Note: the PDK is modified. The flow below ran on ASAP7 with modified .lib files, in which the cells' delays, pin capacitances and power were randomly rescaled. The results are therefore not those of the original ASAP7. The other PDK files (.lef, .gds, wire RC) are unchanged.

==> src/rtl/text_line_builder_pkg.sv <==
// Shared types and font constants for the text line builder (package my_types).
package my_types;

   typedef enum logic [1:0] {
      IDLE,
      FETCH,
      DRAIN
   } state_e;

   localparam int GLYPH_W = 8;
   localparam int GLYPH_H = 16;

   localparam int unsigned CODE_BLANK  = 0;
   localparam int unsigned CODE_SOLID  = 1;
   localparam int unsigned CODE_DIGIT0 = 2;
   localparam int unsigned CODE_DIGIT9 = 11;

   // Seven-segment style digits: segments a..g map to seg[6]..seg[0].
   function automatic logic [7:0] digit_row(input int unsigned d, input logic [3:0] r);
      logic [6:0] seg;
      logic [7:0] px;
      case (d)
         0:       seg = 7'b1111110;
         1:       seg = 7'b0110000;
         2:       seg = 7'b1101101;
         3:       seg = 7'b1111001;
         4:       seg = 7'b0110011;
         5:       seg = 7'b1011011;
         6:       seg = 7'b1011111;
         7:       seg = 7'b1110000;
         8:       seg = 7'b1111111;
         9:       seg = 7'b1111011;
         default: seg = '0;
      endcase
      px = '0;
      if (r == 4'd2) begin
         px = seg[6] ? 8'h7E : 8'h00;
      end else if (r >= 4'd3 && r <= 4'd7) begin
         px = (seg[1] ? 8'h40 : 8'h00) | (seg[5] ? 8'h02 : 8'h00);
      end else if (r == 4'd8) begin
         px = seg[0] ? 8'h7E : 8'h00;
      end else if (r >= 4'd9 && r <= 4'd12) begin
         px = (seg[2] ? 8'h40 : 8'h00) | (seg[4] ? 8'h02 : 8'h00);
      end else if (r == 4'd13) begin
         px = seg[3] ? 8'h7E : 8'h00;
      end
      return px;
   endfunction

endpackage

==> src/rtl/text_line_builder_font.sv <==
// Font ROM: one glyph row per code, registered output, one-cycle read latency, no reset.
module text_font_rom
   import my_types::*;
#(
   parameter int CODE_W = 6
) (
   input  logic                         clock,
   input  logic [CODE_W-1:0]            code,
   input  logic [$clog2(GLYPH_H)-1:0]   row,
   output logic [GLYPH_W-1:0]           glyph_q
);

   logic [GLYPH_W-1:0] glyph_d;

   // Codes outside the table fall through to a blank row.
   always_comb begin
      glyph_d = '0;
      if (code == CODE_W'(CODE_SOLID)) begin
         glyph_d = '1;
      end else if (code >= CODE_W'(CODE_DIGIT0) && code <= CODE_W'(CODE_DIGIT9)) begin
         glyph_d = digit_row(32'(code) - CODE_DIGIT0, row);
      end
   end

   always_ff @(posedge clock) begin
      glyph_q <= glyph_d;
   end

endmodule

==> src/rtl/text_line_builder.sv <==
// Renders one pixel row of a text line through the font ROM, one char per cycle.
// Optional per-character inversion is enabled with the TEXT_INVERT_EN macro.
module text_line_builder #(
   parameter int NUM_CHARS = 17,
   parameter int CODE_W    = 6,
   parameter int GLYPH_W   = 8,
   parameter int GLYPH_H   = 16
) (
   input  logic                          clock,
   input  logic                          reset_n,
   input  logic                          req,
   input  logic [$clog2(GLYPH_H)-1:0]    row,
   input  logic [NUM_CHARS*CODE_W-1:0]   chars,
`ifdef TEXT_INVERT_EN
   input  logic [NUM_CHARS-1:0]          inv_mask,
`endif
   output logic                          ready,
   output logic                          valid,
   output logic [NUM_CHARS*GLYPH_W-1:0]  q
);

   import my_types::*;

   localparam int ROW_W = $clog2(GLYPH_H);
   localparam int IDX_W = $clog2(NUM_CHARS + 1);

   state_e                         state_q, state_d;
   logic [IDX_W-1:0]               idx_q, idx_d;
   logic [ROW_W-1:0]               row_q, row_d;
   logic [NUM_CHARS*CODE_W-1:0]    chars_q, chars_d;
   logic [NUM_CHARS*GLYPH_W-1:0]   shadow_q, shadow_d;
   logic [NUM_CHARS*GLYPH_W-1:0]   q_q, q_d;
   logic                           valid_q, valid_d;
`ifdef TEXT_INVERT_EN
   logic [NUM_CHARS-1:0]           inv_q, inv_d;
`endif

   logic [CODE_W-1:0]              code_sel;
   logic [GLYPH_W-1:0]             glyph;
   logic [GLYPH_W-1:0]             pix;
   logic [IDX_W-1:0]               wr_idx;
   logic                           wr_en;

   always_comb begin
      code_sel = '0;
      for (int unsigned i = 0; i < NUM_CHARS; i++) begin
         if (idx_q == IDX_W'(i)) code_sel = chars_q[(NUM_CHARS-1-i)*CODE_W +: CODE_W];
      end
   end

   text_font_rom #(.CODE_W(CODE_W)) u_rom (
      .clock   (clock),
      .code    (code_sel),
      .row     (row_q),
      .glyph_q (glyph)
   );

   // The ROM output trails the index by one edge, so slot idx-1 is written
   // during FETCH and the last slot in DRAIN.
   assign wr_idx = idx_q - 1'b1;
   assign wr_en  = (state_q == FETCH && idx_q != '0) || (state_q == DRAIN);

   always_comb begin
      state_d  = state_q;
      idx_d    = idx_q;
      row_d    = row_q;
      chars_d  = chars_q;
      shadow_d = shadow_q;
      q_d      = q_q;
      valid_d  = 1'b0;
      pix      = glyph;
`ifdef TEXT_INVERT_EN
      inv_d    = inv_q;
`endif
      case (state_q)
         IDLE: begin
            if (req) begin
               state_d = FETCH;
               idx_d   = '0;
               row_d   = row;
               chars_d = chars;
`ifdef TEXT_INVERT_EN
               inv_d   = inv_mask;
`endif
            end
         end
         FETCH: begin
            idx_d = idx_q + 1'b1;
            if (idx_q == IDX_W'(NUM_CHARS - 1)) state_d = DRAIN;
         end
         DRAIN: begin
            state_d = IDLE;
            valid_d = 1'b1;
         end
         default: state_d = IDLE;
      endcase

      if (wr_en) begin
         for (int unsigned i = 0; i < NUM_CHARS; i++) begin
            if (wr_idx == IDX_W'(i)) begin
`ifdef TEXT_INVERT_EN
               pix = glyph ^ {GLYPH_W{inv_q[NUM_CHARS-1-i]}};
`endif
               shadow_d[(NUM_CHARS-1-i)*GLYPH_W +: GLYPH_W] = pix;
            end
         end
      end

      if (state_q == DRAIN) q_d = shadow_d;
   end

   always_ff @(posedge clock or negedge reset_n) begin
      if (!reset_n) begin
         state_q  <= IDLE;
         idx_q    <= '0;
         row_q    <= '0;
         chars_q  <= '0;
         shadow_q <= '0;
         q_q      <= '0;
         valid_q  <= 1'b0;
`ifdef TEXT_INVERT_EN
         inv_q    <= '0;
`endif
      end else begin
         state_q  <= state_d;
         idx_q    <= idx_d;
         row_q    <= row_d;
         chars_q  <= chars_d;
         shadow_q <= shadow_d;
         q_q      <= q_d;
         valid_q  <= valid_d;
`ifdef TEXT_INVERT_EN
         inv_q    <= inv_d;
`endif
      end
   end

   assign ready = (state_q == IDLE);
   assign valid = valid_q;
   assign q     = q_q;

endmodule

==> config.mk <==
export PLATFORM = asap7
export DESIGN_NAME = text_line_builder
export DESIGN_NICKNAME = d
export VERILOG_FILES = /design/src/rtl/text_line_builder_pkg.sv /design/src/rtl/text_line_builder_font.sv /design/src/rtl/text_line_builder.sv
export SDC_FILE = /design/constraint.sdc
export NUM_CORES = 1
export LEC_CHECK = 0
export ABC_CLOCK_PERIOD_IN_PS = 755
export BC_NLDM_LIB_FILES = /design/modified/asap7sc7p5t_AO_RVT_FF_nldm_211120.lib /design/modified/asap7sc7p5t_INVBUF_RVT_FF_nldm_220122.lib /design/modified/asap7sc7p5t_OA_RVT_FF_nldm_211120.lib /design/modified/asap7sc7p5t_SIMPLE_RVT_FF_nldm_211120.lib /design/modified/asap7sc7p5t_SEQ_RVT_FF_nldm_220123.lib
export BUFFER_PORTS_ARGS = -buffer_cell BUFx4_ASAP7_75t_R
export CAP_MARGIN = 20
export CELL_PAD_IN_SITES_DETAIL_PLACEMENT = 1
export CELL_PAD_IN_SITES_GLOBAL_PLACEMENT = 1
export CORE_MARGIN = 0.75
export CORE_UTILIZATION = 45
export CORNER = BC
export CTS_BUF_LIST = BUFx2_ASAP7_75t_R
export CTS_CLUSTER_DIAMETER = 30
export DETAILED_ROUTE_END_ITERATION = 12
export PLACE_DENSITY = 0.75
export SLEW_MARGIN = 5
export SYNTH_ARGS = -nofsm -noshare
export SYNTH_HDL_FRONTEND = slang
export SYNTH_SLANG_ARGS = --single-unit
==> constraint.sdc <==
# times in ps, capacitances in fF
create_clock -name clock -period 755 [get_ports clock]
set_clock_uncertainty 10 [all_clocks]
set_input_delay 37.75 -clock clock [delete_from_list [all_inputs] [get_ports clock]]
set_output_delay 37.75 -clock clock [all_outputs]
set_load 2 [all_outputs]
==> asap7_excerpts/config.mk <==
# From asap7/config.mk (excerpt)
# The design's config.mk overrides what is set with ?=.
export DONT_USE_CELLS          = *x1p*_ASAP7* *xp*_ASAP7*
export DONT_USE_CELLS          += SDF* ICG*
export IO_PLACER_H             ?= M4
export IO_PLACER_V             ?= M5
export MIN_ROUTING_LAYER       ?= M2
export MIN_CLK_ROUTING_LAYER   ?= M4
export MAX_ROUTING_LAYER       ?= M7
==> asap7_excerpts/tech.lef <==
# From asap7/lef/asap7_tech_1x_201209.lef (excerpt)
LAYER M1
  TYPE ROUTING ;
  DIRECTION VERTICAL ;
  PITCH 0.036 ;
  WIDTH 0.018 ;
END M1
LAYER M2
  TYPE ROUTING ;
  DIRECTION HORIZONTAL ;
  WIDTH 0.018 ;
  PITCH 0.045 0.036 ;
END M2
LAYER M3
  TYPE ROUTING ;
  DIRECTION VERTICAL ;
  PITCH 0.036 ;
  WIDTH 0.018 ;
END M3
LAYER M4
  TYPE ROUTING ;
  DIRECTION HORIZONTAL ;
  PITCH 0.048 ;
  WIDTH 0.024 ;
END M4
LAYER M5
  TYPE ROUTING ;
  DIRECTION VERTICAL ;
  PITCH 0.048 ;
  WIDTH 0.024 ;
END M5
LAYER M6
  TYPE ROUTING ;
  DIRECTION HORIZONTAL ;
  PITCH 0.064 ;
  WIDTH 0.032 ;
END M6
LAYER M7
  TYPE ROUTING ;
  DIRECTION VERTICAL ;
  PITCH 0.064 ;
  WIDTH 0.032 ;
  TYPE ROUTING ;
  DIRECTION VERTICAL ;
END M7
# From asap7/lef/asap7sc7p5t_28_R_1x_220121a.lef (excerpt)
SITE asap7sc7p5t
  CLASS CORE ;
  SIZE 0.054 BY 0.270 ;
END asap7sc7p5t
==> asap7_excerpts/setRC.tcl <==
# From asap7/setRC.tcl (excerpt)
# Resistance in kohm and capacitance in fF, per um of wire. Final timing uses extracted values instead.
set_layer_rc -layer M2 -resistance 4.62311E-02 -capacitance 1.84542E-01
set_layer_rc -layer M3 -resistance 3.63251E-02 -capacitance 1.53955E-01
set_layer_rc -layer M4 -resistance 2.03083E-02 -capacitance 1.89434E-01
set_layer_rc -layer M5 -resistance 1.93005E-02 -capacitance 1.71593E-01
set_layer_rc -layer M6 -resistance 1.18619E-02 -capacitance 1.76146E-01
set_layer_rc -layer M7 -resistance 1.25311E-02 -capacitance 1.47030E-01
set_wire_rc -signal -resistance 3.23151E-02 -capacitance 1.73323E-01
set_wire_rc -clock -resistance 5.13971E-02 -capacitance 1.44549E-01
==> asap7_excerpts/modified/cells.lib <==
/* modified .lib: these are not the original PDK's values */
/* Excerpt of the modified library that the flow read. Cells: for some kinds of gate, the type with
   the most total area after synthesis (run 1). It also covers part of the worst setup path after
   layout (run 1). Some of that path's arcs have their delay table, with only the index points near
   the path's slews and loads. Where several tables fit an arc's edges, the slowest sets its delay;
   tables that set no delay on this path are left out. The other tables are samples, cut to their
   first index points. All files have the units and conditions of the first. Everything else is left
   out. */
/* /design/modified/asap7sc7p5t_AO_RVT_FF_nldm_211120.lib (modified) */
library (asap7sc7p5t_AO_RVT_FF_nldm_211120) {
  delay_model : table_lookup;
  capacitive_load_unit (1,ff);
  leakage_power_unit : "1pW";
  time_unit : "1ps";
  voltage_unit : "1V";
  nom_voltage : 0.77;
  lu_table_template (delay_template_7x7_x1) {
    variable_1 : input_net_transition;
    variable_2 : total_output_net_capacitance;
  }
  power_lut_template (power_template_7x7_x1) {
    variable_1 : input_transition_time;
    variable_2 : total_output_net_capacitance;
  }
  cell (AO21x1_ASAP7_75t_R) {
    area : 0.08748;
    leakage_power () {
      value : 79.5546;
    }
    pin (Y) {
      direction : output;
      function : "(A1 * A2) + (B)";
      internal_power () {
        related_pin : "B";
        when : "(!A1 * !A2)";
        rise_power (power_template_7x7_x1) {
          index_1 ("5, 10");
          index_2 ("0.72, 1.44");
          values ( \
            "0.151967, 0.159116", \
            "0.14467, 0.150553" \
          );
        }
      }
    }
    pin (A1) {
      direction : input;
      capacitance : 0.558007;
      rise_capacitance : 0.558007;
      fall_capacitance : 0.550437;
    }
    pin (A2) {
      direction : input;
      capacitance : 0.570756;
      rise_capacitance : 0.570756;
      fall_capacitance : 0.570601;
    }
    pin (B) {
      direction : input;
      capacitance : 0.571017;
      rise_capacitance : 0.564136;
      fall_capacitance : 0.571017;
    }
  }
  cell (AO31x2_ASAP7_75t_R) {
    area : 0.23328;
    pin (Y) {
      direction : output;
      function : "(A1 * A2 * A3) + (B)";
      timing () {
        related_pin : "A1";
        timing_sense : positive_unate;
        timing_type : combinational;
        cell_rise (delay_template_7x7_x1) {
          index_1 ("10, 20");
          index_2 ("1.44, 2.88");
          values ( \
            "16.7614, 19.3147", \
            "19.2428, 21.7983" \
          );
        }
      }
    }
    pin (A1) {
      direction : input;
      capacitance : 1.11295;
      rise_capacitance : 1.09822;
      fall_capacitance : 1.11295;
    }
    pin (A2) {
      direction : input;
      capacitance : 1.0419;
      rise_capacitance : 1.0419;
      fall_capacitance : 1.04043;
    }
    pin (A3) {
      direction : input;
      capacitance : 1.03284;
      rise_capacitance : 1.03284;
      fall_capacitance : 1.03143;
    }
    pin (B) {
      direction : input;
      capacitance : 0.896374;
      rise_capacitance : 0.896374;
      fall_capacitance : 0.895761;
    }
  }
}
/* /design/modified/asap7sc7p5t_INVBUF_RVT_FF_nldm_220122.lib (modified) */
library (asap7sc7p5t_INVBUF_RVT_FF_nldm_211120) {
  lu_table_template (delay_template_7x7_x1) {
    variable_1 : input_net_transition;
    variable_2 : total_output_net_capacitance;
  }
  cell (BUFx2_ASAP7_75t_R) {
    area : 0.0729;
    leakage_power () {
      value : 94.8067;
    }
    pin (Y) {
      direction : output;
      function : "A";
      timing () {
        related_pin : "A";
        timing_sense : positive_unate;
        timing_type : combinational;
        cell_rise (delay_template_7x7_x1) {
          index_1 ("5, 10");
          index_2 ("1.44, 2.88");
          values ( \
            "8.59811, 10.1477", \
            "9.63125, 11.1769" \
          );
        }
      }
    }
    pin (A) {
      direction : input;
      capacitance : 0.663598;
      rise_capacitance : 0.663598;
      fall_capacitance : 0.663212;
    }
  }
  cell (INVx1_ASAP7_75t_R) {
    area : 0.04374;
    leakage_power () {
      value : 25.4406;
    }
    pin (Y) {
      direction : output;
      function : "!A";
      timing () {
        related_pin : "A";
        timing_sense : negative_unate;
        timing_type : combinational;
        cell_fall (delay_template_7x7_x1) {
          index_1 ("80, 160");
          index_2 ("5.76, 11.52");
          values ( \
            "37.052, 55.1564", \
            "47.6774, 72.2159" \
          );
        }
      }
    }
    pin (A) {
      direction : input;
      capacitance : 0.663205;
      rise_capacitance : 0.663168;
      fall_capacitance : 0.663205;
    }
  }
}
/* /design/modified/asap7sc7p5t_OA_RVT_FF_nldm_211120.lib (modified) */
library (asap7sc7p5t_OA_RVT_FF_nldm_211120) {
  lu_table_template (delay_template_7x7_x1) {
    variable_1 : input_net_transition;
    variable_2 : total_output_net_capacitance;
  }
  cell (OA211x2_ASAP7_75t_R) {
    area : 0.11664;
    pin (Y) {
      direction : output;
      function : "(A1 * B * C) + (A2 * B * C)";
      timing () {
        related_pin : "B";
        timing_sense : positive_unate;
        timing_type : combinational;
        when : "(A1 * A2 * C)";
        cell_fall (delay_template_7x7_x1) {
          index_1 ("5, 10, 20");
          index_2 ("1.44, 2.88");
          values ( \
            "14.8311, 16.5009", \
            "15.7496, 17.4175", \
            "17.5637, 19.2339" \
          );
        }
      }
    }
    pin (A1) {
      direction : input;
      capacitance : 0.535754;
      rise_capacitance : 0.531273;
      fall_capacitance : 0.535754;
    }
    pin (A2) {
      direction : input;
      capacitance : 0.564715;
      rise_capacitance : 0.564366;
      fall_capacitance : 0.564715;
    }
    pin (B) {
      direction : input;
      capacitance : 0.432647;
      rise_capacitance : 0.432647;
      fall_capacitance : 0.425988;
    }
    pin (C) {
      direction : input;
      capacitance : 0.442788;
      rise_capacitance : 0.442788;
      fall_capacitance : 0.434751;
    }
  }
  cell (OA22x2_ASAP7_75t_R) {
    area : 0.1458;
    leakage_power () {
      value : 155.564;
    }
    pin (Y) {
      direction : output;
      function : "(A1 * B1) + (A1 * B2) + (A2 * B1) + (A2 * B2)";
    }
    pin (A1) {
      direction : input;
      capacitance : 0.604706;
      rise_capacitance : 0.597137;
      fall_capacitance : 0.604706;
    }
    pin (A2) {
      direction : input;
      capacitance : 0.643095;
      rise_capacitance : 0.642795;
      fall_capacitance : 0.643095;
    }
    pin (B1) {
      direction : input;
      capacitance : 0.557571;
      rise_capacitance : 0.557571;
      fall_capacitance : 0.557229;
    }
    pin (B2) {
      direction : input;
      capacitance : 0.612024;
      rise_capacitance : 0.612024;
      fall_capacitance : 0.605505;
    }
  }
}
/* /design/modified/asap7sc7p5t_SIMPLE_RVT_FF_nldm_211120.lib (modified) */
library (asap7sc7p5t_SIMPLE_RVT_FF_nldm_250407) {
  lu_table_template (delay_template_7x7) {
    variable_1 : input_net_transition;
    variable_2 : total_output_net_capacitance;
  }
  power_lut_template (power_template_7x7) {
    variable_1 : input_transition_time;
    variable_2 : total_output_net_capacitance;
  }
  cell (AND2x2_ASAP7_75t_R) {
    area : 0.08748;
    cell_leakage_power : 76.7672;
    leakage_power () {
      value : 76.7672;
    }
    pin (Y) {
      direction : output;
      function : "(A * B)";
      timing () {
        related_pin : "A";
        timing_sense : positive_unate;
        timing_type : combinational;
        cell_rise (delay_template_7x7) {
          index_1 ("5, 10");
          index_2 ("1.44, 2.88, 5.76");
          values ( \
            "8.50268, 9.9586, 12.4701", \
            "9.07021, 10.5247, 13.0329" \
          );
        }
      }
    }
    pin (A) {
      direction : input;
      capacitance : 0.486353;
      rise_capacitance : 0.486353;
      fall_capacitance : 0.476643;
    }
    pin (B) {
      direction : input;
      capacitance : 0.496229;
      rise_capacitance : 0.49548;
      fall_capacitance : 0.496229;
    }
  }
  cell (NAND2x1_ASAP7_75t_R) {
    area : 0.08748;
    cell_leakage_power : 92.739;
    leakage_power () {
      value : 92.739;
    }
    pin (Y) {
      direction : output;
      function : "(!A) + (!B)";
    }
    pin (A) {
      direction : input;
      capacitance : 0.917133;
      rise_capacitance : 0.917133;
      fall_capacitance : 0.888513;
    }
    pin (B) {
      direction : input;
      capacitance : 0.918467;
      rise_capacitance : 0.917099;
      fall_capacitance : 0.918467;
    }
  }
  cell (NAND3x1_ASAP7_75t_R) {
    area : 0.16038;
    pin (Y) {
      direction : output;
      function : "(!A) + (!B) + (!C)";
      timing () {
        related_pin : "A";
        timing_sense : negative_unate;
        timing_type : combinational;
        cell_rise (delay_template_7x7) {
          index_1 ("20, 40, 80, 160");
          index_2 ("1.44, 2.88");
          values ( \
            "15.3923, 20.2123", \
            "20.2491, 26.5067", \
            "27.4323, 35.7328", \
            "38.6075, 49.3957" \
          );
        }
      }
    }
    pin (A) {
      direction : input;
      capacitance : 1.20758;
      rise_capacitance : 1.20383;
      fall_capacitance : 1.20758;
    }
    pin (B) {
      direction : input;
      capacitance : 1.17467;
      rise_capacitance : 1.17467;
      fall_capacitance : 1.13652;
    }
    pin (C) {
      direction : input;
      capacitance : 1.1334;
      rise_capacitance : 1.1334;
      fall_capacitance : 1.09115;
    }
  }
  cell (NOR2x1_ASAP7_75t_R) {
    area : 0.08748;
    cell_leakage_power : 55.9649;
    leakage_power () {
      value : 55.9649;
    }
    pin (Y) {
      direction : output;
      function : "(!A * !B)";
      timing () {
        related_pin : "A";
        timing_sense : negative_unate;
        timing_type : combinational;
        cell_rise (delay_template_7x7) {
          index_1 ("5, 10, 20");
          index_2 ("0.72, 1.44, 2.88");
          values ( \
            "4.73646, 6.05516, 8.63438", \
            "5.58723, 6.94802, 9.54015", \
            "6.68329, 8.30574, 11.186" \
          );
        }
      }
      internal_power () {
        related_pin : "B";
        rise_power (power_template_7x7) {
          index_1 ("5, 10");
          index_2 ("0.72, 1.44");
          values ( \
            "0.536155, 0.548545", \
            "0.522379, 0.532654" \
          );
        }
      }
    }
    pin (A) {
      direction : input;
      capacitance : 1.40538;
      rise_capacitance : 1.35805;
      fall_capacitance : 1.40538;
    }
    pin (B) {
      direction : input;
      capacitance : 1.42441;
      rise_capacitance : 1.42441;
      fall_capacitance : 1.42188;
    }
  }
  cell (OR4x1_ASAP7_75t_R) {
    area : 0.10206;
    cell_leakage_power : 49.1689;
    leakage_power () {
      value : 49.1689;
    }
    pin (Y) {
      direction : output;
      function : "(A) + (B) + (C) + (D)";
      timing () {
        related_pin : "A";
        timing_sense : positive_unate;
        timing_type : combinational;
        cell_fall (delay_template_7x7) {
          index_1 ("20, 40, 80, 160");
          index_2 ("2.88, 5.76");
          values ( \
            "29.051, 36.0256", \
            "33.5063, 40.5596", \
            "39.9179, 47.0702", \
            "50.1368, 57.3102" \
          );
        }
      }
    }
    pin (A) {
      direction : input;
      capacitance : 0.551821;
      rise_capacitance : 0.551821;
      fall_capacitance : 0.550519;
    }
    pin (B) {
      direction : input;
      capacitance : 0.515462;
      rise_capacitance : 0.505801;
      fall_capacitance : 0.515462;
    }
    pin (C) {
      direction : input;
      capacitance : 0.514361;
      rise_capacitance : 0.503719;
      fall_capacitance : 0.514361;
    }
    pin (D) {
      direction : input;
      capacitance : 0.529572;
      rise_capacitance : 0.518003;
      fall_capacitance : 0.529572;
    }
  }
  cell (TIEHIx1_ASAP7_75t_R) {
    area : 0.04374;
    cell_leakage_power : 1.01187;
    leakage_power () {
      value : 1.01187;
    }
    pin (H) {
      direction : output;
      function : "1";
    }
  }
  cell (XNOR2x2_ASAP7_75t_R) {
    area : 0.16038;
    cell_leakage_power : 101.881;
    leakage_power () {
      value : 101.881;
    }
    pin (Y) {
      direction : output;
      function : "(A * B) + (!A * !B)";
      timing () {
        related_pin : "A";
        timing_sense : non_unate;
        timing_type : combinational;
        cell_rise (delay_template_7x7) {
          index_1 ("5, 10");
          index_2 ("1.44, 2.88, 5.76");
          values ( \
            "15.3441, 17.022, 20.0344", \
            "16.1991, 17.881, 20.8903" \
          );
        }
      }
    }
    pin (A) {
      direction : input;
      capacitance : 1.17964;
      rise_capacitance : 1.17265;
      fall_capacitance : 1.17964;
    }
    pin (B) {
      direction : input;
      capacitance : 1.10563;
      rise_capacitance : 1.10563;
      fall_capacitance : 1.00086;
    }
  }
}
/* /design/modified/asap7sc7p5t_SEQ_RVT_FF_nldm_220123.lib (modified) */
library (asap7sc7p5t_SEQ_RVT_FF_nldm_220123) {
  lu_table_template (delay_template_7x7) {
    variable_1 : input_net_transition;
    variable_2 : total_output_net_capacitance;
  }
  power_lut_template (passive_power_template_7x1) {
    variable_1 : input_transition_time;
  }
  cell (DFFASRHQNx1_ASAP7_75t_R) {
    area : 0.37908;
    leakage_power () {
      value : 183.044;
    }
    pin (QN) {
      direction : output;
      function : "IQN";
      timing () {
        related_pin : "CLK";
        timing_sense : non_unate;
        timing_type : rising_edge;
        cell_rise (delay_template_7x7) {
          index_1 ("10, 20");
          index_2 ("11.52, 23.04");
          values ( \
            "67.3486, 95.3016", \
            "69.8096, 97.7631" \
          );
        }
      }
    }
    pin (CLK) {
      direction : input;
      capacitance : 0.508184;
      rise_capacitance : 0.508184;
      fall_capacitance : 0.507988;
      internal_power () {
        when : "(!D * !RESETN * !SETN * !QN)";
        rise_power (passive_power_template_7x1) {
          index_1 ("5, 10, 20");
          values ( \
            "0.324465, 0.31977, 0.315223" \
          );
        }
      }
    }
    pin (D) {
      direction : input;
      capacitance : 0.629663;
      rise_capacitance : 0.629663;
      fall_capacitance : 0.626716;
    }
    pin (RESETN) {
      direction : input;
      capacitance : 0.810938;
      rise_capacitance : 0.810938;
      fall_capacitance : 0.808306;
    }
    pin (SETN) {
      direction : input;
      capacitance : 1.1761;
      rise_capacitance : 1.17373;
      fall_capacitance : 1.1761;
    }
    ff (IQN,IQNN) {
      clear : "!SETN";
      clocked_on : "CLK";
      next_state : "!D";
      preset : "!RESETN";
    }
  }
}
Results with the modified .lib:
# Cells and area after synthesis (run 1), for the excerpt's cell types

Cells by type:

| cell type                     | count | area (um^2) |
|---|---|---|
| DFFASRHQNx1                   | 386   | 146.325 |
| AO21x1                        | 254   | 22.220 |
| NOR2x1                        | 250   | 21.870 |
| BUFx2                         | 93    | 6.780 |
| INVx1                         | 147   | 6.430 |
| AND2x2                        | 44    | 3.849 |
| OA22x2                        | 18    | 2.624 |
| OR4x1                         | 19    | 1.939 |
| OA211x2                       | 15    | 1.750 |
| NAND2x1                       | 15    | 1.312 |
| NAND3x1                       | 3     | 0.481 |
| XNOR2x2                       | 2     | 0.321 |
| AO31x2                        | 1     | 0.233 |
| TIEHIx1                       | 1     | 0.044 |
| types not in the excerpt (25) | 298   | 33.811 |
| all cells                     | 1546  | 249.989 |

# Slew, load and delay along the final worst setup path (run 1)

With extracted wires. A load is pins plus wire; the timer also models wire resistance, so a delay can differ from the table's value at that load.

Path type: reg2reg
Launch clock arrival: 56.1 ps

Arc by arc:

| cell type   | pins    | edge in and out | wire delay to the input (ps) | input transition (ps) | fanout | load (fF) | arc delay (ps) | output arrival (ps) |
|---|---|---|---|---|---|---|---|---|
| DFFASRHQNx1 | CLK->QN | rise->rise      | 0.0                          | 15.8                  | 24     | 19.04     | 85.9           | 142.0 |
| INVx1       | A->Y    | rise->fall      | 2.5                          | 113.9                 | 11     | 9.29      | 53.2           | 197.8 |
| OR4x1       | A->Y    | fall->fall      | 1.1                          | 77.7                  | 5      | 4.42      | 43.0           | 241.9 |
| OA22x2      | B1->Y   | fall->fall      | 0.3                          | 27.5                  | 1      | 1.02      | 13.4           | 255.6 |
| OA211x2     | B->Y    | fall->fall      | 0.2                          | 5.1                   | 1      | 0.81      | 14.1           | 269.8 |
| AO32x1      | A3->Y   | fall->fall      | 0.1                          | 5.5                   | 12     | 11.41     | 46.5           | 316.5 |
| NAND3x1     | A->Y    | fall->rise      | 4.4                          | 66.4                  | 2      | 1.63      | 25.9           | 346.8 |
| AO21x2      | A2->Y   | rise->rise      | 0.1                          | 28.4                  | 4      | 3.77      | 24.6           | 371.5 |
| AO31x2      | A1->Y   | rise->rise      | 0.2                          | 15.9                  | 3      | 2.43      | 19.9           | 391.6 |
| AO211x2     | B->Y    | rise->rise      | 0.1                          | 12.7                  | 1      | 0.70      | 18.3           | 410.0 |

Arrival time: 410.1 ps
Data required time: 789.2 ps
Path slack: 379.1 ps

Results with the modified .lib:
==> impl_table.tex, run 1 <==
\begin{tabular}{lr}
\hline
Metric & Value \\
\hline
\multicolumn{2}{l}{\textbf{Worst setup path}} \\
\quad Peak fanout along the critical path & 24 \\
\quad Reg2reg start & idx\_q[0] \\
\quad Register-to-Register Path Depth & 9 \\
\quad R2R setup slack & approximately 380 ps \\
\quad Kind of launch point of the worst setup path & flop \\
\quad Capture point of the worst reg-to-reg path & u\_rom.glyph\_q[6] \\
\quad Worst EP required & 789 ps \\
\quad Type of destination of the critical path & flop \\
\quad Setup CP Type & flop to flop \\
\quad Data arrival time of the critical path & 410 ps \\
\multicolumn{2}{l}{\textbf{Clock tree}} \\
\quad Clock tree from TritonCTS & done \\
\quad Number of clock buffers inserted by TritonCTS & 58 \\
\quad Clk pin slew, worst setup/hold paths & 16 ps \\
\quad Hold buffer count at CTS & roughly 320 \\
\quad Count of clock tree sinks & between 300 and 400 \\
\quad Number of H-tree levels & 2 \\
\quad Clock Root Buffer & BUFx2 \\
\quad Clock Path Buffers & 3 \\
\quad Post CTS Setup Buffer Count & 0 \\
\quad Post-cts resize count & 0 \\
\quad Clock Latency Late Sink & about 58 ps \\
\multicolumn{2}{l}{\textbf{Placement}} \\
\quad Number of input and output port buffers inserted & about 250 \\
\quad Placed Area & roughly 290 um2 \\
\quad Post-DP HPWL & about 4100 um \\
\quad Routability-driven placement congestion ratio & 0.560 \\
\multicolumn{2}{l}{\textbf{Timing}} \\
\quad RSZ-0062 raised after global routing & no \\
\quad Worst hold slack across all endpoints & 6.34 ps \\
\quad Clock period minus final worst setup slack & 376 ps \\
\quad Slew at the pin closest to its max-slew limit & 304 ps \\
\quad Share of the cycle needed by the critical path after routing & 49.8\% \\
\quad Finish-stage setup viols & 0 \\
\quad Max Freq & $\sim$2700 MHz \\
\quad Final TNS setup & 0 ps \\
\quad Relative slew slack & 4.88\% \\
\quad Hold Violations, Final & 0 \\
\quad Count of pins over their slew limit & 0 \\
\multicolumn{2}{l}{\textbf{Route}} \\
\quad Post-route DRC & 0 \\
\quad First-pass iteration count of the detailed router & 5 \\
\quad Final WL & 6470 um \\
\quad Remaining antenna violation count & 0 \\
\quad Vias after detailed routing & 18,400 \\
\quad M3 routed WL & 3410 um \\
\quad DRC marker count from the first detailed-route iteration & 556 \\
\quad M4 WL post-DR & 573 um \\
\quad WL/cell & 2.40 um \\
\quad M2 routed wirelength after detailed routing & 2290 um \\
\quad Via density & 6.80 \\
\multicolumn{2}{l}{\textbf{Synthesis}} \\
\quad Ranking of synthesized cells by area & DFFASRHQNx1 (59\%), AO21x1 (8.9\%), NOR2x1 (8.7\%) \\
\quad Cell taking the most area after synthesis & DFFASRHQNx1 \\
\quad Warnings, synthesis & 1 \\
\quad Total standard cell area after synthesis & 250 um2 \\
\quad Synth async-reset ratio & a little over nine tenths \\
\quad Area share of the largest cell type after synthesis & 58.5\% \\
\quad Mean Syn Cell Area & 0.162 um2 \\
\quad Post-Synthesis Cells & 1,546 \\
\quad Proportion of synthesized chip area in sequential cells & 59.0\% \\
\quad Number of library cell types mapped by synthesis & 39 \\
\quad Most used flip-flop cell after synthesis & DFFASRHQNx1 \\
\quad Seq cells post-synth & 390 \\
\multicolumn{2}{l}{\textbf{GRT}} \\
\quad Largest net degree at the start of global routing & 107 \\
\quad GRT M2 Usage & 28.2\% \\
\quad Via count of the first global-routing pass & 17,700 \\
\quad GR M3 Demand/Resource & 27.3\% \\
\quad Global-route wire length before repair & 9940 um \\
\quad GR Layer Usage M4 & 3.14\% \\
\quad All-layer global routing usage & between 10\% and 20\% \\
\quad Grt peak-use layer & M2 \\
\quad Total congestion overflow & 0 \\
\multicolumn{2}{l}{\textbf{Worst hold path}} \\
\quad Worst hold endpoint & chars\_q[30] \\
\quad Worst hold path stage count & 5 \\
\quad Launch point of the worst hold path & chars[30] \\
\quad Class of the tightest hold or removal check & input port to flop \\
\multicolumn{2}{l}{\textbf{Floorplanning}} \\
\quad Initial Util & between 40\% and 50\% \\
\quad I/O pin count & 247 \\
\quad Core area & 553 um2 \\
\quad Floorplan row count & 87 \\
\quad Chip height & 25.1 um \\
\quad Die Span X & 25.1 um \\
\quad Die footprint & $\sim$630 um2 \\
\multicolumn{2}{l}{\textbf{Cells and area}} \\
\quad P\&R area growth vs syn & 29.0\% \\
\quad Antenna diode count & 0 \\
\quad Area of combinational cells with multiple inputs & 88.8 um2 \\
\quad Sequential cell area in the final layout & 147 um2 \\
\quad Final cell area excluding filler cells & 323 um2 \\
\quad Net count, final & $\sim$2,600 \\
\quad Fraction of final layout cells sized beyond drive strength 1 & about a third \\
\quad Total of fill cells in the finished design & 3,978 \\
\multicolumn{2}{l}{\textbf{Outcome}} \\
\quad Run status & finished clean \\
\multicolumn{2}{l}{\textbf{Power}} \\
\quad Pwr Density & between 10,000 and 15,000 nW/um2 \\
\quad Final total power & 0.00334 W \\
\quad Maximum vdd drop & 3.17 mV \\
\quad Static leakage & 152 nW \\
\multicolumn{2}{l}{\textbf{Flow run}} \\
\quad Max Cap Viol & 0 \\
\hline
\end{tabular}
-- cell type report --
cell class	count	area share, %
well taps	174	1.57
inverters	149	2.04
clock buffers	58	1.31
multi-input cells	909	27.5
repair buffers	583	15.7
clock inverters	52	0.836
flip-flops and latches	390	45.7
tie cells	386	5.23
-- worst max-delay path by stage --
stage                     startpoint          endpoint  slack, ps  cells after the start
after floorplan             idx_q[4]  u_rom.glyph_q[1]        496                     10
after detailed placement    idx_q[0]  u_rom.glyph_q[1]        391                      9
after CTS                   idx_q[0]  u_rom.glyph_q[6]        388                      9
final                       idx_q[0]  u_rom.glyph_q[6]        379                      9
after global placement    state_q[0]            q[123]        381                      6
after global routing        idx_q[0]  u_rom.glyph_q[1]        373                      9
-- worst max-delay path: stages (launching register included) --
cell,delay (ps)
DFFASRHQNx1,86
INVx1,53
OR4x1,43
OA22x2,13
OA211x2,14
AO32x1,47
NAND3x1,26
AO21x2,25
AO31x2,20
AO211x2,18
-- Yosys cell counts, drive strengths merged (2+ instances only) --
cell type	instances
AND2	44
AND3	25
AND4	33
AND5	5
AO21	255
AO211	2
AO221	2
AO32	3
AOI21	139
BUF	97
DFFASRHQN	386
DFFHQN	4
INV	149
NAND2	17
NAND3	3
NOR2	250
OA21	13
OA211	15
OA22	18
OA222	6
OA33	2
OAI21	4
OR2	20
OR3	22
OR4	19
OR5	5
XNOR2	2
-- layout by cell type (no fill, tap or decap), drive strengths merged, types with 6 or more instances in the layout --
master,netlist,layout
BUF,97,641
DFFASRHQN,386,386
TIEHI,1,386
AO21,255,255
NOR2,250,250
INV,149,201
AOI21,139,139
AND2,44,44
AND4,33,33
AND3,25,25
OR3,22,22
OR2,20,20
OR4,19,19
OA22,18,18
NAND2,17,17
OA211,15,15
OA21,13,13
OA222,6,6
-- per-layer routing --
layer  part of all wire, %  up-vias
M6                       0        0
M1                       -     6636
M4                     8.9      220
M3                      53     1103
M5                     3.1        0
M7                       0        -
M2                      35    10400
-- report_power, final --
group | internal, W | leakage, nW | total, W | switching (W)
Combinational | 0.000879 | 106 | 0.00155 | 0.000673
Sequential | 0.00111 | 41.8 | 0.00137 | 0.000264
Clock | 0.000124 | 3.78 | 0.000421 | 0.000297
-- metrics by stage --
step           cells  util, %  worst slack [ps]
6_report        2701     58.3               379
5_1_grt         2701     58.3               373
4_1_cts         2699     58.3               388
3_5_place_dp    2265     52.8               391
3_3_place_gp    2261     52.6               381
2_1_floorplan   1931        -               496
-- state kept, by name, indices dropped and copies added, names as in the netlist --
name           flops
chars_q          102
u_rom.glyph_q      4
row_q              4
state_q            2
idx_q              5
shadow_q         136
valid              1
q                136
-- cell families after synthesis --
family | count (synthesis) | synth area share, %
buffers and inverters | 246 | 5.53
xor gates and xnor gates | 3 | 0.192
other | 1 | 0.0175
DFF | 390 | 59.0
and+or+nand+nor | 443 | 16.1
AOI/OAI and AO/OA | 463 | 19.2
Power figures use the tool's default switching activity.
==> run 2, diff against run 1 <==
Settings changed: ABC_CLOCK_PERIOD_IN_PS 755 to 354.
Clock period 755 ps to 354 ps, I/O delays scaled along.
Results with the modified .lib:
==> run 2 against run 1 <==
The flow now finishes with violations (hold timing). Routed wire length is 26% higher. Sequential cell count stayed put. Via count is 15% higher. Register-to-register slack worse by 350 ps. Global-route usage is 1.7 points higher. Fmax is 17% higher.
==> impl_table.tex, run 2 (synthesized netlist as in run 1, its figures left out) <==
\begin{tabular}{lr}
\hline
Metric & Value \\
\hline
\multicolumn{2}{l}{\textbf{Timing}} \\
\quad Clock period minus final worst setup slack & 321 ps (-54.9 ps) \\
\quad Slew at the pin closest to its max-slew limit & 272 ps (-32.5 ps) \\
\quad Finish-stage setup viols & 0 (unchanged) \\
\quad RSZ-0062 raised after global routing & no \\
\quad Hold Violations, Final & 2 (+2) \\
\quad Setup WS post-layout & 33.1 ps (-346 ps) \\
\quad Relative slew slack & 15.0\% (+10 points) \\
\quad Worst hold slack across all endpoints & -2.03 ps (-8.37 ps) \\
\quad Count of pins over their slew limit & 0 (unchanged) \\
\quad Share of the cycle needed by the critical path after routing & 90.7\% (+41 points) \\
\quad Max Freq & 3120 MHz (+17\%) \\
\quad Final TNS setup & 0 ps (unchanged) \\
\multicolumn{2}{l}{\textbf{Worst setup path}} \\
\quad CP max stage cell & DFFASRHQNx1 \\
\quad Critical path buffer and inverter count & 1 (unchanged) \\
\quad Data arrival time of the critical path & 360 ps (-50 ps) \\
\quad Register-to-Register Path Depth & 9 (unchanged) \\
\quad Worst EP required & 393 ps (-396 ps) \\
\quad Setup CP Type & flop to flop \\
\quad Top Family by Delay on Critical Path & simple AND/OR/NAND/NOR gates \\
\quad Largest stage delay, worst path & 61 ps (-24 ps) \\
\quad Chain of cells forming the critical path & INVx1, OR5x1, OR2x2, OA211x2, AND4x1, NAND3x1, AO21x2, AO31x2, AO211x2 \\
\quad Path length in cells of the critical path & 9 (unchanged) \\
\quad Type of destination of the critical path & flop \\
\quad Peak fanout along the critical path & 13 (-46\%) \\
\quad Kind of launch point of the worst setup path & flop \\
\multicolumn{2}{l}{\textbf{Cells and area}} \\
\quad P\&R area growth vs syn & 37.0\% \\
\quad Fraction of final layout cells sized beyond drive strength 1 & 38.4\% (+6.7 points) \\
\quad Antenna diode count & 0 (unchanged) \\
\quad Finished Core Util & 61.9\% (+3.6 points) \\
\quad Net count, final & 2,862 (+11\%) \\
\quad Most common library cell in the layout ignoring fill and taps & BUFx2 \\
\quad Top library cells by usage in the layout, fill and taps aside & BUFx2 (649), DFFASRHQNx1 (386), TIEHIx1 (386) \\
\quad Total of fill cells in the finished design & 4,129 (+3.8\%) \\
\multicolumn{2}{l}{\textbf{Route}} \\
\quad M3 routed WL & 4150 um (+22\%) \\
\quad Vias after detailed routing & 21,100 (+15\%) \\
\quad M4 WL post-DR & 959 um (+67\%) \\
\quad Final WL & 8140 um (+26\%) \\
\quad WL/cell & 2.74 um (+14\%) \\
\quad DRC marker count from the first detailed-route iteration & 502 (-9.7\%) \\
\quad First-pass iteration count of the detailed router & 6 (+1) \\
\quad Via density & 7.10 (+4.3\%) \\
\quad Remaining antenna violation count & 0 (unchanged) \\
\quad Post-route DRC & 0 (unchanged) \\
\quad M2 routed wirelength after detailed routing & 2610 um (+14\%) \\
\quad Top routing layer used & M7 \\
\multicolumn{2}{l}{\textbf{Clock tree}} \\
\quad Clock tree from TritonCTS & done \\
\quad Post CTS Setup Buffer Count & 0 (unchanged) \\
\quad Clk pin slew, worst setup/hold paths & 18 ps (+2 ps) \\
\quad Count of clock tree sinks & 390 (unchanged) \\
\quad Number of clock buffers inserted by TritonCTS & 58 (unchanged) \\
\quad Clock Root Buffer & BUFx2 \\
\quad Number of H-tree levels & 2 (unchanged) \\
\quad Clock Path Buffers & 3 (unchanged) \\
\quad Clock Latency Late Sink & 57 ps (about the same) \\
\multicolumn{2}{l}{\textbf{Placement}} \\
\quad Dpl ws & 48.9 ps (-342 ps) \\
\quad Number of input and output port buffers inserted & 246 (unchanged) \\
\quad Post-DP HPWL & 4240 um (+3.2\%) \\
\quad Routability-driven placement congestion ratio & 0.630 (+12\%) \\
\multicolumn{2}{l}{\textbf{GRT}} \\
\quad Largest net degree at the start of global routing & 97 (-9.3\%) \\
\quad Total congestion overflow & 0 (unchanged) \\
\quad All-layer global routing usage & 14.2\% (+1.7 points) \\
\quad Global-route wire length before repair & 11,100 um (+11\%) \\
\quad Via count of the first global-routing pass & 18,900 (+6.8\%) \\
\multicolumn{2}{l}{\textbf{Floorplanning}} \\
\quad Chip height & 25.1 um (unchanged) \\
\quad Initial Util & 45.2\% (unchanged) \\
\quad I/O pin count & 247 (unchanged) \\
\quad Core area & 553 um2 (unchanged) \\
\quad Floorplan row count & 87 (unchanged) \\
\quad Die footprint & 628 um2 (unchanged) \\
\quad Die Span X & 25.1 um (unchanged) \\
\multicolumn{2}{l}{\textbf{Outcome}} \\
\quad Run status & finished with violations \\
\quad Violations in the final reports & hold timing \\
\multicolumn{2}{l}{\textbf{Power}} \\
\quad Maximum vdd drop & 6.28 mV (+98\%) \\
\quad Static leakage & 165 nW (+8.7\%) \\
\quad Final total power & 0.00740 W (+120\%) \\
\quad Pwr Density & 21,600 nW/um2 (+110\%) \\
\multicolumn{2}{l}{\textbf{Flow run}} \\
\quad Max Cap Viol & 0 (unchanged) \\
\multicolumn{2}{l}{\textbf{Worst hold path}} \\
\quad Class of the tightest hold or removal check & input port to async pin \\
\hline
\end{tabular}
run 2: cell count changes in the layout (fill, tap and decap cells not counted):
cell	before	now
BUFx10	1	0
BUFx16f	3	1
BUFx2	384	649
BUFx3	5	17
BUFx6f	2	6
BUFx8	0	1
INVx1	171	169
INVx2	27	21
run 2: layout make-up:
cell class | count | area, um2 | area share, %
tie | 386 | 16.9 | 4.93
inverter | 149 | 6.58 | 1.92
clock buffer | 61 | 4.45 | 1.30
tap | 174 | 5.07 | 1.48
timing repair buffer | 859 | 70.8 | 20.7
multi-input combinational | 909 | 88.8 | 25.9
clock inverter | 44 | 2.26 | 0.660
sequential | 390 | 147 | 43.1
run 2: repair_timing:
action                                  in CTS  in global routing
hold buffers                               478                111
endpoints found under the hold margin      203                 58
endpoints found under the setup margin       0                  0
run 2: path summary, 6_finish.rpt:
kind	startpoint	endpoint	slack (ps)
hold reg to reg	shadow_q[77]	shadow_q[77]	24
max in group asynchronous	reset_n	shadow_q[69]	258
min in group clock	chars[0]	chars_q[0]	4
setup reg to reg	idx_q[0]	u_rom.glyph_q[6]	33
hold / removal	reset_n	chars_q[93]	-2
setup / recovery	idx_q[0]	u_rom.glyph_q[6]	33
run 2: metrics by stage:
stage                     hold WS (ps)  std cells  area (um2)
after global placement            18.7       2277         292
after global routing             -3.21       2972         342
after floorplan                  -7.68       1931         267
after CTS                        -13.7       2860         334
after detailed placement          18.9       2277         292
final                            -2.03       2972         342
run 2: layer usage:
layer | global-route usage, % | up-vias
M2 | 31.0 | 11600
M6 | 0 | 6
M3 | 30.6 | 1927
M7 | 0.117 | -
M4 | 3.28 | 368
M5 | 4.62 | 26
M1 | - | 7183
run 2: worst reg2reg max path: stages (launching register included):
cell and delay, ps:
DFFASRHQNx1 61, INVx1 40, OR5x1 49, OR2x2 22, OA211x2 16, AND4x1 20
NAND3x1 29, AO21x2 25, AO31x2 21, AO211x2 19
run 2: power by group:
group	leakage [nW]	switching, W	internal [W]
Clock	3.74	0.000645	0.000269
Sequential	41.8	0.000580	0.00236
Combinational	120	0.00161	0.00194
==> run 3, diff against run 2 <==
Settings changed: CORE_MARGIN 0.75 to 2.
Results with the modified .lib:
==> run 3 against run 2 <==
The flow now finishes without violations. Total power hardly changed. Via count increased by 2.4%. Clock power down 3.5%. Global-route usage shrank 1.9 points. Sequential share of layout area rose by 0.34 points. Utilization rose by 0.37 points. Count of clock-buffer cells in the layout fell by 3. Non-clock buffer count fell by 23. Sequential power is essentially flat. Die area increased by 21%. Highest routed layer unchanged.
==> impl_table.tex, run 3 (synthesized netlist as in run 1, its figures left out) <==
\begin{tabular}{lr}
\hline
Metric & Value \\
\hline
\multicolumn{2}{l}{\textbf{Outcome}} \\
\quad Run status & finished clean \\
\multicolumn{2}{l}{\textbf{Worst setup path}} \\
\quad Kind of launch point of the worst setup path & flop \\
\quad Type of destination of the critical path & flop \\
\quad Worst EP required & 391 ps (-3 ps) \\
\quad Reg2reg start & idx\_q[2] \\
\quad Cell occurring most often along the worst timing path & NAND3x1 \\
\quad CP max stage cell & DFFASRHQNx1 \\
\quad Peak fanout along the critical path & 12 (-1) \\
\quad Setup CP Type & flop to flop \\
\quad R2R setup slack & 17 ps (-16 ps) \\
\quad Chain of cells forming the critical path & NAND3x1, OR3x1, OA211x2, OA21x2, AO32x1, NAND3x1, AO21x2, AO31x2, AO211x2 \\
\quad Capture point of the worst reg-to-reg path & u\_rom.glyph\_q[1] \\
\quad Critical path launch point & idx\_q[2] \\
\quad Data arrival time of the critical path & 374 ps (+14 ps) \\
\quad Largest stage delay, worst path & 67 ps (+6 ps) \\
\quad Register-to-Register Path Depth & 9 (unchanged) \\
\multicolumn{2}{l}{\textbf{Clock tree}} \\
\quad Clock tree from TritonCTS & done \\
\quad Clock Path Buffers & 3 (unchanged) \\
\quad Clk pin slew, worst setup/hold paths & 17 ps (-2 ps) \\
\quad Count of clock tree sinks & 390 (unchanged) \\
\quad Number of H-tree levels & 2 (unchanged) \\
\quad Number of clock buffers inserted by TritonCTS & 57 (-1.7\%) \\
\quad Clock Root Buffer & BUFx2 \\
\quad Clock Latency Late Sink & 58 ps (about the same) \\
\multicolumn{2}{l}{\textbf{Route}} \\
\quad Post-route DRC & 0 (unchanged) \\
\quad DRC marker count from the first detailed-route iteration & 693 (+38\%) \\
\quad Via density & 7.36 (+3.7\%) \\
\quad Remaining antenna violation count & 0 (unchanged) \\
\quad Vias after detailed routing & 21,600 (+2.4\%) \\
\quad First-pass iteration count of the detailed router & 4 (-2) \\
\quad WL/cell & 3.03 um (+11\%) \\
\quad Final WL & 8890 um (+9.3\%) \\
\multicolumn{2}{l}{\textbf{Timing}} \\
\quad Relative slew slack & 23.3\% (+8.2 points) \\
\quad Count of pins over their slew limit & 0 (unchanged) \\
\quad Max Freq & 2970 MHz (-4.8\%) \\
\quad RSZ-0062 raised after global routing & no \\
\quad Share of the cycle needed by the critical path after routing & 95.2\% (+4.6 points) \\
\quad Finish-stage setup viols & 0 (unchanged) \\
\quad Clock period minus final worst setup slack & 337 ps (+16.2 ps) \\
\quad Hold Violations, Final & 0 (-2) \\
\quad Final TNS setup & 0 ps (unchanged) \\
\quad Slew at the pin closest to its max-slew limit & 246 ps (-26.4 ps) \\
\multicolumn{2}{l}{\textbf{Power}} \\
\quad Maximum vdd drop & 6.33 mV (+0.84\%) \\
\quad Final total power & 0.00741 W (about the same) \\
\quad Static leakage & 163 nW (-1.1\%) \\
\quad Pwr Density & 21,800 nW/um2 (+0.89\%) \\
\multicolumn{2}{l}{\textbf{Cells and area}} \\
\quad Antenna diode count & 0 (unchanged) \\
\quad Sequential cell area in the final layout & 147 um2 (unchanged) \\
\quad P\&R area growth vs syn & 35.9\% \\
\quad Net count, final & 2,838 (-0.84\%) \\
\quad Area of combinational cells with multiple inputs & 88.8 um2 (unchanged) \\
\quad Top library cells by usage in the layout, fill and taps aside & BUFx2 (627), DFFASRHQNx1 (386), TIEHIx1 (386) \\
\quad Most common library cell in the layout ignoring fill and taps & BUFx2 \\
\quad Total of fill cells in the finished design & 4,114 (-0.36\%) \\
\quad Fraction of final layout cells sized beyond drive strength 1 & 37.5\% (-0.87 points) \\
\multicolumn{2}{l}{\textbf{Placement}} \\
\quad Number of input and output port buffers inserted & 246 (unchanged) \\
\quad Post-DP HPWL & 4530 um (+7.0\%) \\
\quad Routability-driven placement congestion ratio & 0.604 (-4.1\%) \\
\multicolumn{2}{l}{\textbf{Floorplanning}} \\
\quad Core area & 545 um2 (-1.4\%) \\
\quad Floorplan row count & 86 (-1.1\%) \\
\quad Initial Util & 45.8\% (+0.63 points) \\
\quad Die footprint & 760 um2 (+21\%) \\
\quad I/O pin count & 247 (unchanged) \\
\quad Chip height & 27.6 um (+10\%) \\
\quad Die Span X & 27.6 um (+10\%) \\
\multicolumn{2}{l}{\textbf{GRT}} \\
\quad Total congestion overflow & 0 (unchanged) \\
\quad Global-route wire length before repair & 11,800 um (+6.2\%) \\
\quad Largest net degree at the start of global routing & 105 (+8.2\%) \\
\quad Via count of the first global-routing pass & 18,900 (-0.45\%) \\
\quad All-layer global routing usage & 12.3\% (-1.9 points) \\
\multicolumn{2}{l}{\textbf{Flow run}} \\
\quad Max Cap Viol & 0 (unchanged) \\
\multicolumn{2}{l}{\textbf{Worst hold path}} \\
\quad Worst hold endpoint & chars\_q[44] \\
\quad Launch point of the worst hold path & chars[44] \\
\quad Class of the tightest hold or removal check & input port to flop \\
\quad Worst hold path stage count & 7 \\
\hline
\end{tabular}
run 3: cell count changes in the layout (fill, tap and decap cells not counted):
cell,delta
BUFx2,-22
INVx2,-11
BUFx3,-4
INVx1,+3
BUFx16f,-1
BUFx6f,+1
run 3: layout make-up:
type	count	area share (%)
multi-input combinational	909	26.1
sequential	390	43.4
timing repair buffer	836	20.3
clock buffer	58	1.24
tap	172	1.48
inverter	149	1.94
tie	386	4.97
clock inverter	36	0.515
run 3: critical path, delay by kind of cell (launching register included):
family / cells / cell delay [ps]
AO/OA/AOI/OAI: 6 / 141
flip-flops: 1 / 67
AND/OR/NAND/NOR: 3 / 99
run 3: worst max path at each step:
stage	end	slack, ps
floorplan	u_rom.glyph_q[1]	95
global placement	u_rom.glyph_q[1]	45
detailed placement	u_rom.glyph_q[6]	39
CTS	u_rom.glyph_q[6]	39
global route	u_rom.glyph_q[1]	16
finish	u_rom.glyph_q[1]	17
run 3: timing repair:
| item | in CTS | in global routing |
|---|---|---|
| endpoints found under the hold margin | 212 | 50 |
| endpoints found under the setup margin | 0 | 0 |
| setup buffers | 0 | 0 |
| hold buffers | 474 | 96 |
run 3: metrics by stage:
stage / hold slack, ps / setup WS (ps) / std cells / area [um2] / utilization, %
after global placement: 18.7 / 44.9 / 2272 / 292 / 53.5
after CTS: -14.6 / 38.8 / 2840 / 333 / 61.0
after global routing: -0.893 / 16.3 / 2936 / 340 / 62.3
after floorplan: -7.68 / 95.2 / 1931 / 267 / -
final: 2.57 / 16.8 / 2936 / 340 / 62.3
after detailed placement: 18.6 / 39.0 / 2272 / 292 / 53.5
run 3: power by group:
part	internal [W]	total [W]	switching, W
clock network	0.000251	0.000882	0.000632
registers	0.00236	0.00294	0.000583
logic	0.00193	0.00358	0.00165
total	0.00454	0.00741	0.00286
run 3: routing by layer:
metal | share of wire, % | wire length [um] | GRT usage, %
M2 | 31 | 2720 | 26.2
M3 | 49 | 4360 | 26.0
M4 | 14 | 1290 | 3.74
M5 | 5.6 | 502 | 3.96
M6 | 0.11 | 10 | 0.0240
M7 | 0.16 | 14 | 0.0877
